[config.mk]
export PLATFORM = ihp-sg13g2
export DESIGN_NAME = fft8_frame_seq
export DESIGN_NICKNAME = d
export VERILOG_FILES = /design/src/rtl/fft8_frame_seq.sv
export SDC_FILE = /design/constraint.sdc
export NUM_CORES = 1
export LEC_CHECK = 0
export CORE_ASPECT_RATIO = 0.9
export CORE_MARGIN = 20
export CORE_UTILIZATION = 55
export DETAILED_ROUTE_END_ITERATION = 8
export DONT_BUFFER_PORTS = 1
export PLACE_DENSITY = 0.74
export SLEW_MARGIN = 10
export SYNTH_ARGS = -nofsm -noshare
export SYNTH_HDL_FRONTEND = slang
export SYNTH_SLANG_ARGS = --single-unit
[constraint.sdc]
create_clock -name clk -period 1.2 [get_ports clk]
set_input_delay 0.12 -clock clk [delete_from_list [all_inputs] [get_ports clk]]
set_output_delay 0.12 -clock clk [all_outputs]
set_load 0.01 [all_outputs]
[src/rtl/fft8_frame_seq.sv]
// fft8_frame_seq
//   Stream-to-frame sequencer for fft8_core. Collects 8 complex samples from a
//   valid/ready stream into the core's flat input buses, pulses core_start,
//   waits for core_done, captures the 8 result bins and replays them in order
//   on a valid/ready output stream.
//   Optional feature: define FFT8_SEQ_TIMEOUT_EN to enable the WAIT watchdog
//   that drives err_timeout. Without it the core may take any number of cycles
//   and err_timeout is tied low.
module fft8_frame_seq #(
    parameter int DATA_W      = 16,
    parameter int TIMEOUT_CYC = 64
) (
    input  logic                clk,
    input  logic                rst_n,
    input  logic                s_valid,
    output logic                s_ready,
    input  logic [DATA_W-1:0]   s_re,
    input  logic [DATA_W-1:0]   s_im,
    output logic                m_valid,
    input  logic                m_ready,
    output logic [DATA_W-1:0]   m_re,
    output logic [DATA_W-1:0]   m_im,
    output logic [2:0]          m_idx,
    output logic                m_last,
    output logic                core_start,
    output logic [8*DATA_W-1:0] core_in_re_flat,
    output logic [8*DATA_W-1:0] core_in_im_flat,
    input  logic [8*DATA_W-1:0] core_out_re_flat,
    input  logic [8*DATA_W-1:0] core_out_im_flat,
    input  logic                core_done,
    output logic                busy,
    output logic                err_timeout
);

    // state    | meaning
    // ---------+-----------------------------------------------------------
    // S_LOAD   | accepting samples into lanes 0..7 (s_ready high)
    // S_START  | single-cycle core_start pulse, input lanes frozen
    // S_WAIT   | waiting for core_done; results captured when it arrives
    // S_UNLOAD | replaying bins 0..7 on the output stream

    typedef enum logic [1:0] {
        S_LOAD   = 2'd0,
        S_START  = 2'd1,
        S_WAIT   = 2'd2,
        S_UNLOAD = 2'd3
    } state_e;

    if (DATA_W < 1 || TIMEOUT_CYC < 1) begin : g_param_check
        $error("fft8_frame_seq: DATA_W and TIMEOUT_CYC must be at least 1");
    end

    state_e                     state_q;
    logic [2:0]                 wr_cnt_q;
    logic [2:0]                 rd_cnt_q;
    logic [2:0]                 wr_cnt_d;
    logic [2:0]                 rd_cnt_d;
    logic                       s_ready_q;
    logic                       m_valid_q;
    logic                       core_start_q;
    logic                       busy_q;

    logic [7:0][DATA_W-1:0]     in_re_q;
    logic [7:0][DATA_W-1:0]     in_im_q;
    logic [7:0][DATA_W-1:0]     out_re_q;
    logic [7:0][DATA_W-1:0]     out_im_q;

    logic                       in_acc;
    logic                       res_capture;
    logic                       wait_expired;

    // Counter increments; both wrap 7 -> 0 naturally in 3 bits.
    always_comb begin
        wr_cnt_d = wr_cnt_q + 3'd1;
        rd_cnt_d = rd_cnt_q + 3'd1;
    end

    // s_ready_q is only ever high in S_LOAD, so it alone qualifies an input accept.
    assign in_acc      = s_valid && s_ready_q;
    assign res_capture = (state_q == S_WAIT) && core_done;

`ifdef FFT8_SEQ_TIMEOUT_EN
    localparam int WCW = (TIMEOUT_CYC > 1) ? $clog2(TIMEOUT_CYC) : 1;
    localparam logic [WCW-1:0] WAIT_LAST = WCW'(TIMEOUT_CYC - 1);

    logic [WCW-1:0] wait_cnt_q;
    logic           err_q;

    // wait_cnt_q holds the number of WAIT cycles already spent without done.
    assign wait_expired = (wait_cnt_q == WAIT_LAST);

    // Watchdog: counts WAIT cycles, latches the sticky error on expiry.
    always_ff @(posedge clk) begin
        if (!rst_n) begin
            wait_cnt_q <= '0;
            err_q      <= 1'b0;
        end else begin
            if (state_q == S_WAIT) begin
                wait_cnt_q <= wait_cnt_q + WCW'(1);
            end else begin
                wait_cnt_q <= '0;
            end
            if ((state_q == S_WAIT) && !core_done && wait_expired) begin
                err_q <= 1'b1;
            end
        end
    end

    assign err_timeout = err_q;
`else
    assign wait_expired = 1'b0;
    assign err_timeout  = 1'b0;
`endif

    // Frame sequencer: state, counters and registered handshake/control outputs.
    always_ff @(posedge clk) begin
        if (!rst_n) begin
            state_q      <= S_LOAD;
            wr_cnt_q     <= 3'd0;
            rd_cnt_q     <= 3'd0;
            s_ready_q    <= 1'b1;
            m_valid_q    <= 1'b0;
            core_start_q <= 1'b0;
            busy_q       <= 1'b0;
        end else begin
            core_start_q <= 1'b0;
            case (state_q)
                S_LOAD: begin
                    if (in_acc) begin
                        wr_cnt_q <= wr_cnt_d;
                        if (wr_cnt_q == 3'd7) begin
                            state_q      <= S_START;
                            s_ready_q    <= 1'b0;
                            core_start_q <= 1'b1;
                            busy_q       <= 1'b1;
                        end
                    end
                end
                S_START: begin
                    state_q <= S_WAIT;
                end
                S_WAIT: begin
                    if (core_done) begin
                        state_q   <= S_UNLOAD;
                        rd_cnt_q  <= 3'd0;
                        m_valid_q <= 1'b1;
                    end else if (wait_expired) begin
                        // Abandon the frame: nothing is emitted for it.
                        state_q   <= S_LOAD;
                        s_ready_q <= 1'b1;
                        busy_q    <= 1'b0;
                    end
                end
                S_UNLOAD: begin
                    if (m_ready) begin
                        if (rd_cnt_q == 3'd7) begin
                            state_q   <= S_LOAD;
                            rd_cnt_q  <= 3'd0;
                            m_valid_q <= 1'b0;
                            s_ready_q <= 1'b1;
                            busy_q    <= 1'b0;
                        end else begin
                            rd_cnt_q <= rd_cnt_d;
                        end
                    end
                end
                default: begin
                    state_q <= S_LOAD;
                end
            endcase
        end
    end

    // Input lanes: written only on accepts, so they stay frozen through START/WAIT.
    always_ff @(posedge clk) begin
        if (!rst_n) begin
            in_re_q <= '0;
            in_im_q <= '0;
        end else if (in_acc) begin
            in_re_q[wr_cnt_q] <= s_re;
            in_im_q[wr_cnt_q] <= s_im;
        end
    end

    // Result buffer: all 16 lanes captured in the cycle done is seen in WAIT.
    always_ff @(posedge clk) begin
        if (!rst_n) begin
            out_re_q <= '0;
            out_im_q <= '0;
        end else if (res_capture) begin
            out_re_q <= core_out_re_flat;
            out_im_q <= core_out_im_flat;
        end
    end

    assign s_ready         = s_ready_q;
    assign m_valid         = m_valid_q;
    assign core_start      = core_start_q;
    assign busy            = busy_q;
    assign core_in_re_flat = in_re_q;
    assign core_in_im_flat = in_im_q;
    assign m_re            = out_re_q[rd_cnt_q];
    assign m_im            = out_im_q[rd_cnt_q];
    assign m_idx           = rd_cnt_q;
    assign m_last          = (rd_cnt_q == 3'd7);

endmodule

Word level (Yosys, flattened, before mapping)
Index checks and enable logic that the tools add are counted.
- input port bits: 293
- flip-flop bits (word level): 524
- output and inout bits: 297
- muxes and demuxes: 31
- reductions and logical operators: 12
- equal/unequal tests: 10
- $lt $le $gt $ge: 3
- add/subtract/negate cells: 2
- operators with widths (kind ; number):
    bitwise mux 128 bit ; 2
    binary-select mux 16 bit (select 3 bit) ; 2
    demux 16 bit (select 3 bit) ; 1
    2-to-1 mux 16 bit ; 3
    2-to-1 mux 1 bit ; 10
    2-to-1 mux 2 bit ; 5
    inequality test 2 bit (second input constant) ; 5
    AND reduction 5 bit ; 2
    2-to-1 mux 3 bit ; 3
    less-than comparator 3 x 4 -> 1 bit (second input constant) ; 2
    case mux 2 bit (4 select lines) ; 1
    adder 3 x 1 -> 3 bit (second input constant) ; 2
    equality test 3 bit (second input constant) ; 2
    case mux 1 bit (2 select lines) ; 3
    case mux 3 bit (2 select lines) ; 1
    AND reduction 3 bit ; 2
    equality test 2 bit (second input constant) ; 2
    AND reduction 4 bit ; 1
    nonzero test 2 bit ; 2
    greater-or-equal comparator 3 x 1 -> 1 bit (second input constant) ; 1
    logical AND 1 bit ; 3
    equality test 2 x 1 -> 1 bit (second input constant) ; 1
    logical NOT 2 bit ; 1
    AND reduction 2 bit ; 1

Logic depth before layout (Yosys ltp)
Gate-level depths: netlist of the first run.
- word-level depth: 5
- mapped depth: 7

Least setup slack after synthesis of the first run
No wires, ideal clock.
- path type: register to output
- start point: register rd_cnt_q[0], in the netlist m_idx[0]
- end point: output port m_im[6]
- data arrival time: 0.942 ns
- cell stages (with the launch flop): 6
- required time: 1.080 ns
- path slack: 0.138 ns
- cells stage by stage: dfrbpq_1 > buf_4 > buf_8 > buf_4 > mux4_1 > mux2_1
- longest elaborated chain between the ends: 2
- ends and longest elaborated chain (element ; line ; RTL):
    start: declaration ; 55 ; logic [2:0] rd_cnt_q;
    start signal: assignment ; 163 ; rd_cnt_q <= rd_cnt_d;
    binary-select mux 16 bit (select 3 bit) ; 203 ; assign m_im = out_im_q[rd_cnt_q];
    2-to-1 mux 16 bit (implied by the code) ; 203 ;
    end: declaration ; 22 ; output logic [DATA_W-1:0] m_im,
Every way passes these cells. The select of a mux whose other input is x is not followed.

Worst setup path after layout of the first run
- start point: register rd_cnt_q[0], in the netlist m_idx[0]
- end point: output port m_re[1]
- longest elaborated chain between the ends: 2
- ends and longest elaborated chain (element ; line ; RTL):
    binary-select mux 16 bit (select 3 bit) ; 202 ; assign m_re = out_re_q[rd_cnt_q];
    2-to-1 mux 16 bit (implied by the code) ; 202 ;
    end: declaration ; 21 ; output logic [DATA_W-1:0] m_re,
Every way passes these cells. The select of a mux whose other input is x is not followed.

==> impl_metrics.env, run 1 <==
export IMPL_design_core_area_sq_mm=0.0831
export IMPL_outcome="complete, but fails checks"
export IMPL_fin_util_pct=70.3
export IMPL_ant_nets=0
export IMPL_irDropWorstVdd_mv=13.4
export IMPL_insertion_delay_ps=330
export IMPL_n_antenna_cell=0
export IMPL_hpwl_microns=74400
export IMPL_critPathMaxFanout=8
export IMPL_die_x_microns=346
export IMPL_worst_setup_path_type="flip-flop to primary output"
export IMPL_ys_ff_latch=524
export IMPL_overflow=0
export IMPL_cp_cell_sequence="buf_16 -> buf_16 -> buf_1 -> mux4_1 -> mux2_2"
export IMPL_synthCells=1926
export IMPL_grt_max_degree=555
export IMPL_yosysWarnings=1
export IMPL_multi_input_area_sq_mm=0.0178
export IMPL_leakagePower_nw=2100
export IMPL_syn2layout_area_growth_pct=26.3
export IMPL_final_hold_violation_count=0
export IMPL_slew_limit_headroom_pct=83.5
export IMPL_worstPathRequired_ps=1080
export IMPL_cts_root_buffer="buf_16"
export IMPL_cts_sinks=524
export IMPL_worst_path_max_delay_cell="mux4_1"
export IMPL_syn_avg_cell_area_sq_um=24.0
export IMPL_worst_setup_path_start_kind="flip-flop"
export IMPL_ys_seq_area_share_pct=55.6
export IMPL_cp_arrival_ps=1250
export IMPL_p_comb_share_pct=3.1
export IMPL_hold_class="primary input to flip-flop"
export IMPL_drc=0
export IMPL_drt_iter0_drc=976
export IMPL_firstDrtPassIters=4
export IMPL_wl_per_cell_microns=39.4
export IMPL_start_util_pct=55.6
export IMPL_p_seq_share_pct=56.4
export IMPL_power_density_mw_per_mm2=731
export IMPL_syn_area_sq_mm=0.0462
export IMPL_vias=16600
export IMPL_cp_buffers_inverters=3
export IMPL_clk_pin_slew_ps=20
export IMPL_internal_power_w=0.0364
export IMPL_clockPowerShare_pct=40.5
export IMPL_globalplace_congestion=0.592
export IMPL_drive_above_1_share_pct=8.47
export IMPL_final_max_slew_viol_count=0
export IMPL_cpMostUsedCell="buf_16"
export IMPL_netSwitchingFraction_pct=14.8
export IMPL_drt_wl_total_microns=109000
export IMPL_end_kind="primary output"
export IMPL_max_freq_mhz=732
export IMPL_viasPerCell=5.99
export IMPL_die_area_sq_mm=0.109
export IMPL_fillerInstances=3177
export IMPL_finalSetupViolations=32
export IMPL_h_tree_depth=4
export IMPL_synth_cell_type_count=28
export IMPL_io_pins=590
export IMPL_nets=3056
export IMPL_rows=72
export IMPL_nWellTaps=0
export IMPL_cts_tree="done"
export IMPL_cp_top_family="multiplexers"
export IMPL_die_h_microns=315
export IMPL_finalPower_w=0.0427
export IMPL_ctsLongestPathBuffers=3
export IMPL_antenna_found_initial=1
export IMPL_failed_checks="max-fanout violations, negative setup slack"
export IMPL_cap_violations=0
export IMPL_rsz0062_at_grt="true"
export IMPL_grt_pass1_wl_microns=155000
export IMPL_grt_pass1_vias=17600
export IMPL_fin_crit_ps=1370
export IMPL_drv_fanout=1
export IMPL_p_switching_w=0.00632
export IMPL_min_period_over_period_pct=114
export IMPL_critical_path_max_stage_delay_ps=260
export IMPL_io_buffers=0
export IMPL_gr_usage_all_layers_pct=12.7
export IMPL_fin_ws_ps=-166
export IMPL_seq_area_sq_mm=0.0257
export IMPL_cts_buffers=83
export IMPL_finClkSkew_ps=7.41
export IMPL_worst_pin_slew_ps=413
## final cells by class
type / count / share of cell area, %
tie cells: 525 / 6.53
repair buffers: 417 / 11.3
multi-input cells: 1207 / 30.6
flip-flops and latches: 524 / 44.0
clock buffers: 97 / 7.54
clock inverters: 1 / 0.0187
inverters: 5 / 0.0591
## timing repair
| action | 4_1_cts | 5_1_grt |
|---|---|---|
| hold buffers | 258 | 1 |
| endpoints found under the hold margin | 259 | 1 |
| pin swaps | 0 | 3 |
| endpoints found under the setup margin | 64 | 163 |
| setup buffers | 5 | 15 |
| resized for setup | 56 | 47 |
## power groups by stage
stage	clock, W	sequential (W)	combinational (W)
4_1_cts	0.0173	0.0241	0.00127
3_3_place_gp	0	0.0243	0.000666
6_report	0.0173	0.0241	0.00133
2_1_floorplan	0	0.0242	0.000770
5_1_grt	0.0180	0.0241	0.00143
3_5_place_dp	0	0.0243	0.000680
## synth_stat cells, drive strengths merged
cell type / instances / share of area, %
dfrbpq: 524 / 56
tiehi: 1 / 0.016
a21oi: 2 / 0.039
mux2: 548 / 22
buf: 188 / 5.8
nor2b: 3 / 0.075
nand2: 5 / 0.079
nor2: 7 / 0.12
nand4: 6 / 0.14
nand3b: 1 / 0.027
and2: 548 / 11
nand2b: 1 / 0.020
nand3: 10 / 0.20
nor3: 1 / 0.020
or2: 2 / 0.039
mux4: 64 / 5.3
inv: 5 / 0.063
o21ai: 5 / 0.098
and3: 3 / 0.082
xnor2: 1 / 0.031
tielo: 1 / 0.016
## cells by family after synthesis
family | after synthesis | share of synthesized area [%]
XOR/XNOR | 1 | 0.0314
multiplexers | 612 | 26.8
AO/OA/AOI/OAI | 7 | 0.137
flip-flops | 524 | 55.6
AND/OR/NAND/NOR | 587 | 11.6
other | 2 | 0.0314
buffers and inverters | 193 | 5.89
## through the flow
stage	hold slack (ps)	area [sq um]	worst slack [ps]	cells	setup TNS, ps
global placement	308	48800	59.7	2395	0
CTS	15.1	57900	-193	2761	-5140
detailed placement	305	48900	-309	2400	-2790
global route	19.5	58400	-266	2776	-7240
floorplan	287	50000	138	2449	0
finish	28.9	58400	-166	2776	-3540
## path summary, 6_finish.rpt
kind,from,endpoint,slack [ps],cells past startpoint
worst max register to register,state_q[0],out_im_q[55],40,6
worst min register to register,out_im_q[36],out_im_q[36],380,2
worst min-delay path,rst_n,core_in_re_flat[65],30,2
worst max-delay path,m_idx[0],m_re[1],-170,5
## per-layer routing
| metal | share of wire [%] | wire, microns | track usage, % | vias to the layer above |
|---|---|---|---|---|
| Metal3 | 43 | 47400 | 20.0 | 447 |
| Metal2 | 53 | 57700 | 31.4 | 7993 |
| Metal4 | 3.8 | 4130 | 0.427 | 11 |
| Metal1 | - | - | - | 8190 |
| Metal5 | 0.042 | 46 | 0 | - |
## layout by cell type, fill, tap and decap left out, drive strengths merged
cell type      n
dlygate4sd3  259
a21oi          2
tielo          1
or2            2
nor3           1
nand2b         1
xnor2          1
tiehi        524
o21ai          5
nor2           7
nand3         10
nand3b         1
and3           3
and2         548
dfrbpq       524
nor2b          3
mux2         548
nand4          6
mux4          64
buf          255
nand2          5
inv            6
## sequential cells by signal, indices dropped and copies added, names as in the netlist
signal / count
core_in_re_flat: 128
s_ready: 1
out_re_q: 128
m_valid: 1
core_start: 1
out_im_q: 128
state_q: 2
wr_cnt_q: 3
busy: 1
core_in_im_flat: 128
m_idx: 3
No activity file was read; power rests on OpenSTA's default activity.
==> run 2, diff against run 1 <==
Settings changed: HOLD_SLACK_MARGIN set to 0.1.
Clock period 1.2 ns to 1.3 ns, I/O delays scaled along.
==> run 2 against run 1 <==
Against the previous run:
- power is 7.6% lower
- the run still ends with max-fanout violations, negative setup slack unresolved
- sequential cell count stayed put
- design area shrank 0.35%
- highest routed layer unchanged
- combinational power is 6% lower
- wire length down 0.28%
- clock power down 8%
- critical endpoint is now m_im[8]
- first-iteration DRC count rose by 10%
- global-route usage hardly changed
==> impl_metrics.env, run 2 (same netlist as run 1, synthesis figures left out) <==
export IMPL_start_util_pct=55.6
export IMPL_dr_wl_metal4_microns=4460
export IMPL_rrSetupSlack_ps=70
export IMPL_worstPathRequired_ps=1170
export IMPL_failed_checks="max-fanout violations, negative setup slack"
export IMPL_die_area_sq_mm=0.109
export IMPL_leakagePower_nw=2100
export IMPL_viasPerCell=5.97
export IMPL_drc=0
export IMPL_holdPathEnd="core_in_re_flat[49]"
export IMPL_drv_fanout=2
export IMPL_gr_usage_all_layers_pct=12.7
export IMPL_vias=16600
export IMPL_ctsLongestPathBuffers=3
export IMPL_syn2layout_area_growth_pct=25.9
export IMPL_hold_path_depth=2
export IMPL_mostFrequentLayoutCell="and2_1"
export IMPL_multi_input_area_sq_mm=0.0178
export IMPL_wl_metal2_microns=57700
export IMPL_nWellTaps=0
export IMPL_rows=72
export IMPL_clk_pin_slew_ps=20
export IMPL_insertion_delay_ps=330
export IMPL_hold_class="primary input to flip-flop"
export IMPL_r2r_cells=5
export IMPL_min_period_over_period_pct=105
export IMPL_hp_start="rst_n"
export IMPL_rsz0062_at_grt="true"
export IMPL_r2r_end="core_in_re_flat[26]"
export IMPL_fin_ws_ps=-68.5
export IMPL_metal3_length_microns=46800
export IMPL_p_comb_share_pct=3.2
export IMPL_nets=3067
export IMPL_clockPowerShare_pct=40.5
export IMPL_critPathMaxFanout=7
export IMPL_cts_root_buffer="buf_16"
export IMPL_io_pins=590
export IMPL_cap_violations=0
export IMPL_final_hold_violation_count=0
export IMPL_firstDrtPassIters=5
export IMPL_place_ws_ps=-20.9
export IMPL_drive_above_1_share_pct=7.61
export IMPL_max_freq_mhz=731
export IMPL_irDropWorstVdd_mv=9.44
export IMPL_grt_pass1_vias=17600
export IMPL_io_buffers=0
export IMPL_grt_pass1_wl_microns=154000
export IMPL_fillerInstances=3227
export IMPL_die_x_microns=346
export IMPL_overflow=0
export IMPL_h_tree_depth=4
export IMPL_reg2reg_from="s_ready"
export IMPL_worst_setup_path_start_kind="flip-flop"
export IMPL_die_h_microns=315
export IMPL_startpoint="m_idx[0]"
export IMPL_power_density_mw_per_mm2=678
export IMPL_cp_arrival_ps=1240
export IMPL_cts_sinks=524
export IMPL_outcome="complete, but fails checks"
export IMPL_drt_wl_total_microns=109000
export IMPL_finalPower_w=0.0395
export IMPL_hold_slack_ps=68.3
export IMPL_fin_crit_ps=1370
export IMPL_cts_buffers=83
export IMPL_internal_power_w=0.0336
export IMPL_design_core_area_sq_mm=0.0831
export IMPL_wl_per_cell_microns=39.1
export IMPL_grt_max_degree=532
export IMPL_cts_tree="done"
export IMPL_finalSetupViolations=32
export IMPL_n_antenna_cell=0
export IMPL_worst_setup_path_type="flip-flop to primary output"
export IMPL_final_max_slew_viol_count=0
export IMPL_hpwl_microns=74200
export IMPL_slew_limit_headroom_pct=81.1
export IMPL_drt_iter0_drc=1076
export IMPL_antenna_found_initial=0
export IMPL_seq_area_sq_mm=0.0257
export IMPL_p_switching_w=0.00588
export IMPL_globalplace_congestion=0.594
export IMPL_ant_nets=0
export IMPL_netSwitchingFraction_pct=14.9
export IMPL_p_seq_share_pct=56.3
export IMPL_worst_pin_slew_ps=473
export IMPL_end_kind="primary output"
export IMPL_finClkSkew_ps=6.02
export IMPL_layout_common_cells="and2_1, mux2_1, tiehi"
-- run 2: changes by cell type in the layout (fill, tap and decap cells not counted), moves of 2 or more --
cell,before,now
buf_1,49,62
buf_16,111,105
buf_2,42,45
buf_4,27,22
buf_8,26,16
dlygate4sd3_1,259,275
mux2_1,529,531
mux2_2,19,17
-- run 2: how the worst max path moves through the flow --
| stage | slack, ps | endpoint | depth (start not counted) |
|---|---|---|---|
| 6_report | -70 | m_im[8] | 4 |
| 5_1_grt | -170 | m_im[8] | 4 |
| 4_1_cts | -130 | m_im[6] | 4 |
| 3_5_place_dp | -20 | out_im_q[48] | 7 |
| 3_3_place_gp | 90 | core_in_im_flat[25] | 5 |
| 2_1_floorplan | 230 | m_im[6] | 5 |
-- run 2: metal layers --
layer | track usage [%] | vias to the layer above | share of wire [%]
Metal1 | - | 8217 | -
Metal5 | 0 | - | 0.024
Metal4 | 0.832 | 3 | 4.1
Metal3 | 19.6 | 452 | 43
Metal2 | 31.5 | 7958 | 53
-- run 2: power by group through the flow --
| stage | sequential, W | combinational, W | clock, W |
|---|---|---|---|
| floorplan | 0.0223 | 0.000711 | 0 |
| global placement | 0.0224 | 0.000587 | 0 |
| detailed placement | 0.0224 | 0.000599 | 0 |
| CTS | 0.0222 | 0.00119 | 0.0160 |
| global route | 0.0222 | 0.00134 | 0.0166 |
| finish | 0.0222 | 0.00125 | 0.0160 |
-- run 2: worst max-delay path: stages (launching register included) --
cell and delay (ps):
dfrbpq_2 240, buf_16 120, buf_8 100, mux4_1 270, mux2_1 170
-- run 2: layout make-up --
type | instances | area share (%)
sequential | 524 | 44.1
multi-input combinational | 1207 | 30.7
timing repair buffer | 428 | 11.0
clock buffer | 97 | 7.56
tie | 525 | 6.55
inverter | 5 | 0.0561
clock inverter | 1 | 0.0187
-- run 2: what timing repair did --
action	4_1_cts	5_1_grt
cloned	0	0
pin swaps	0	1
hold buffers	275	1
endpoints found under the setup margin	41	68
setup buffers	2	7
endpoints found under the hold margin	359	18
gates resized for setup	52	15
-- run 2: per-stage QoR --
stage               TNS, ps  std cells  util [%]  area, sq um
floorplan                 0       2449         -        50000
global placement          0       2400      58.6        48700
detailed placement    -70.6       2401      58.6        48700
CTS                   -3200       2776      69.8        58000
global route          -4310       2787      70.0        58200
finish                -1010       2787      70.0        58200
==> run 3, diff against run 2 <==
Settings changed: PLACE_DENSITY 0.74 to 0.77, TNS_END_PERCENT set to 5.
Clock period 1.3 ns to 1.25 ns, I/O delays scaled along.
==> run 3 against run 2 <==
Against the previous run:
- the flow still finishes with violations (max-fanout violations, negative setup slack)
- sequential power up 4%
- via count increased by 2.6%
- critical path depth is 1 higher
- setup slack got worse by 49 ps
- largest cell class unchanged
- critical endpoint is now m_re[15]
- hold slack got worse by 33 ps
- register-to-register slack worse by 40 ps
==> impl_metrics.env, run 3 (same netlist as run 1, synthesis figures left out) <==
export IMPL_io_buffers=0
export IMPL_insertion_delay_ps=330
export IMPL_rows=72
export IMPL_reg2reg_from="state_q[0]"
export IMPL_seq_area_sq_mm=0.0257
export IMPL_finalPower_w=0.0412
export IMPL_hp_start="rst_n"
export IMPL_multi_input_area_sq_mm=0.0178
export IMPL_finClkSkew_ps=5.92
export IMPL_h_tree_depth=4
export IMPL_worstPathRequired_ps=1120
export IMPL_rrSetupSlack_ps=30
export IMPL_nWellTaps=0
export IMPL_r2r_cells=6
export IMPL_finalSetupViolations=31
export IMPL_drv_fanout=2
export IMPL_cts_tree="done"
export IMPL_rsz0062_at_grt="true"
export IMPL_dr_wl_metal4_microns=5510
export IMPL_cp_arrival_ps=1240
export IMPL_worst_pin_slew_ps=630
export IMPL_viasPerCell=6.13
export IMPL_failed_checks="max-fanout violations, negative setup slack"
export IMPL_dpl_cell_count=2404
export IMPL_drive_above_1_share_pct=7.97
export IMPL_grt_pass1_vias=17700
export IMPL_gr_usage_all_layers_pct=13.0
export IMPL_fillerInstances=3168
export IMPL_die_x_microns=346
export IMPL_slew_limit_headroom_pct=74.9
export IMPL_wl_metal2_microns=59200
export IMPL_drc=0
export IMPL_ant_nets=0
export IMPL_fin_crit_ps=1370
export IMPL_overflow=0
export IMPL_syn2layout_area_growth_pct=26.1
export IMPL_max_freq_mhz=731
export IMPL_ctsLongestPathBuffers=3
export IMPL_die_area_sq_mm=0.109
export IMPL_globalplace_congestion=0.594
export IMPL_hold_class="primary input to flip-flop"
export IMPL_worst_setup_path_type="flip-flop to primary output"
export IMPL_n_antenna_cell=0
export IMPL_hold_path_depth=2
export IMPL_io_pins=590
export IMPL_drt_iter0_drc=1403
export IMPL_design_core_area_sq_mm=0.0831
export IMPL_critPathMaxFanout=8
export IMPL_final_max_slew_viol_count=0
export IMPL_layout_common_cells="and2_1, mux2_1, tiehi"
export IMPL_worst_setup_path_start_kind="flip-flop"
export IMPL_clk_pin_slew_ps=20
export IMPL_final_hold_violation_count=0
export IMPL_start_util_pct=55.6
export IMPL_hpwl_microns=76200
export IMPL_end_kind="primary output"
export IMPL_min_period_over_period_pct=109
export IMPL_fin_ws_ps=-117
export IMPL_power_density_mw_per_mm2=707
export IMPL_vias=17100
export IMPL_cts_root_buffer="buf_16"
export IMPL_cts_buffers=83
export IMPL_outcome="complete, but fails checks"
export IMPL_leakagePower_nw=2110
export IMPL_irDropWorstVdd_mv=8.88
export IMPL_drt_wl_total_microns=114000
export IMPL_nets=3065
export IMPL_mostFrequentLayoutCell="and2_1"
export IMPL_cts_sinks=524
export IMPL_setup_tns_ps=-1880
export IMPL_grt_pass1_wl_microns=157000
export IMPL_cap_violations=0
export IMPL_firstDrtPassIters=4
export IMPL_r2r_end="out_im_q[17]"
export IMPL_metal3_length_microns=48800
export IMPL_grt_max_degree=552
export IMPL_final_cell_count_no_fill=2785
export IMPL_holdPathEnd="core_in_re_flat[68]"
export IMPL_postPlaceCellArea_sq_mm=0.0488
export IMPL_die_h_microns=315
export IMPL_fin_area_sq_mm=0.0583
export IMPL_antenna_found_initial=1
export IMPL_wl_per_cell_microns=40.8
-- run 3: changes by cell type in the layout (fill, tap and decap cells not counted), sizes merged --
cell / previous run / this run
buf: 250 / 247
dlygate4sd3: 275 / 276
-- run 3: repair_timing --
| action | CTS | global route |
|---|---|---|
| gates resized for setup | 46 | 34 |
| hold endpoints to repair | 359 | 33 |
| setup buffers | 3 | 4 |
| hold buffers | 275 | 1 |
| setup endpoints to repair | 41 | 124 |
-- run 3: area by class of cell --
cell class | instances | area share, %
clock inverter | 1 | 0.0187
tie | 525 | 6.54
inverter | 5 | 0.0529
multi-input combinational | 1207 | 30.6
timing repair buffer | 426 | 11.2
clock buffer | 97 | 7.55
sequential | 524 | 44.1
-- run 3: layer usage --
metal / part of all wire (%) / global-route usage, % / vias up
Metal5: 0.082 / 0 / -
Metal4: 4.9 / 0.766 / 10
Metal3: 43 / 20.1 / 607
Metal2: 52 / 32.3 / 8242
Metal1: - / - / 8204
-- run 3: worst max-delay path by stage --
stage | from | end | slack (ps) | cells past startpoint
3_5_place_dp | state_q[0] | out_im_q[30] | -8 | 7
6_report | m_idx[0] | m_re[15] | -120 | 5
5_1_grt | m_idx[1] | m_im[6] | -210 | 5
2_1_floorplan | m_idx[0] | m_im[6] | 180 | 5
4_1_cts | m_idx[0] | m_im[14] | -150 | 5
3_3_place_gp | state_q[0] | out_re_q[121] | 80 | 6
-- run 3: where the power goes --
group / total [W] / switching (W) / internal (W)
logic: 0.00132 / 0.000602 / 0.000713
clock network: 0.0168 / 0.00551 / 0.0113
registers: 0.0231 / 0.000154 / 0.0230
-- run 3: per-stage QoR --
| step | hold slack, ps | util, % | setup WS (ps) |
|---|---|---|---|
| final | 35.8 | 70.1 | -117 |
| after global routing | 101 | 70.1 | -213 |
| after CTS | 100 | 69.8 | -148 |
| after detailed placement | 309 | 58.7 | -7.64 |
| after global placement | 313 | 58.7 | 82.7 |
| after floorplan | 292 | - | 183 |
-- run 3: worst max-delay path, stage by stage, from the launching register on --
cell and delay [ps]:
dfrbpq_2 200, buf_8 110, buf_16 90, buf_16 80, mux4_1 250, mux2_2 180
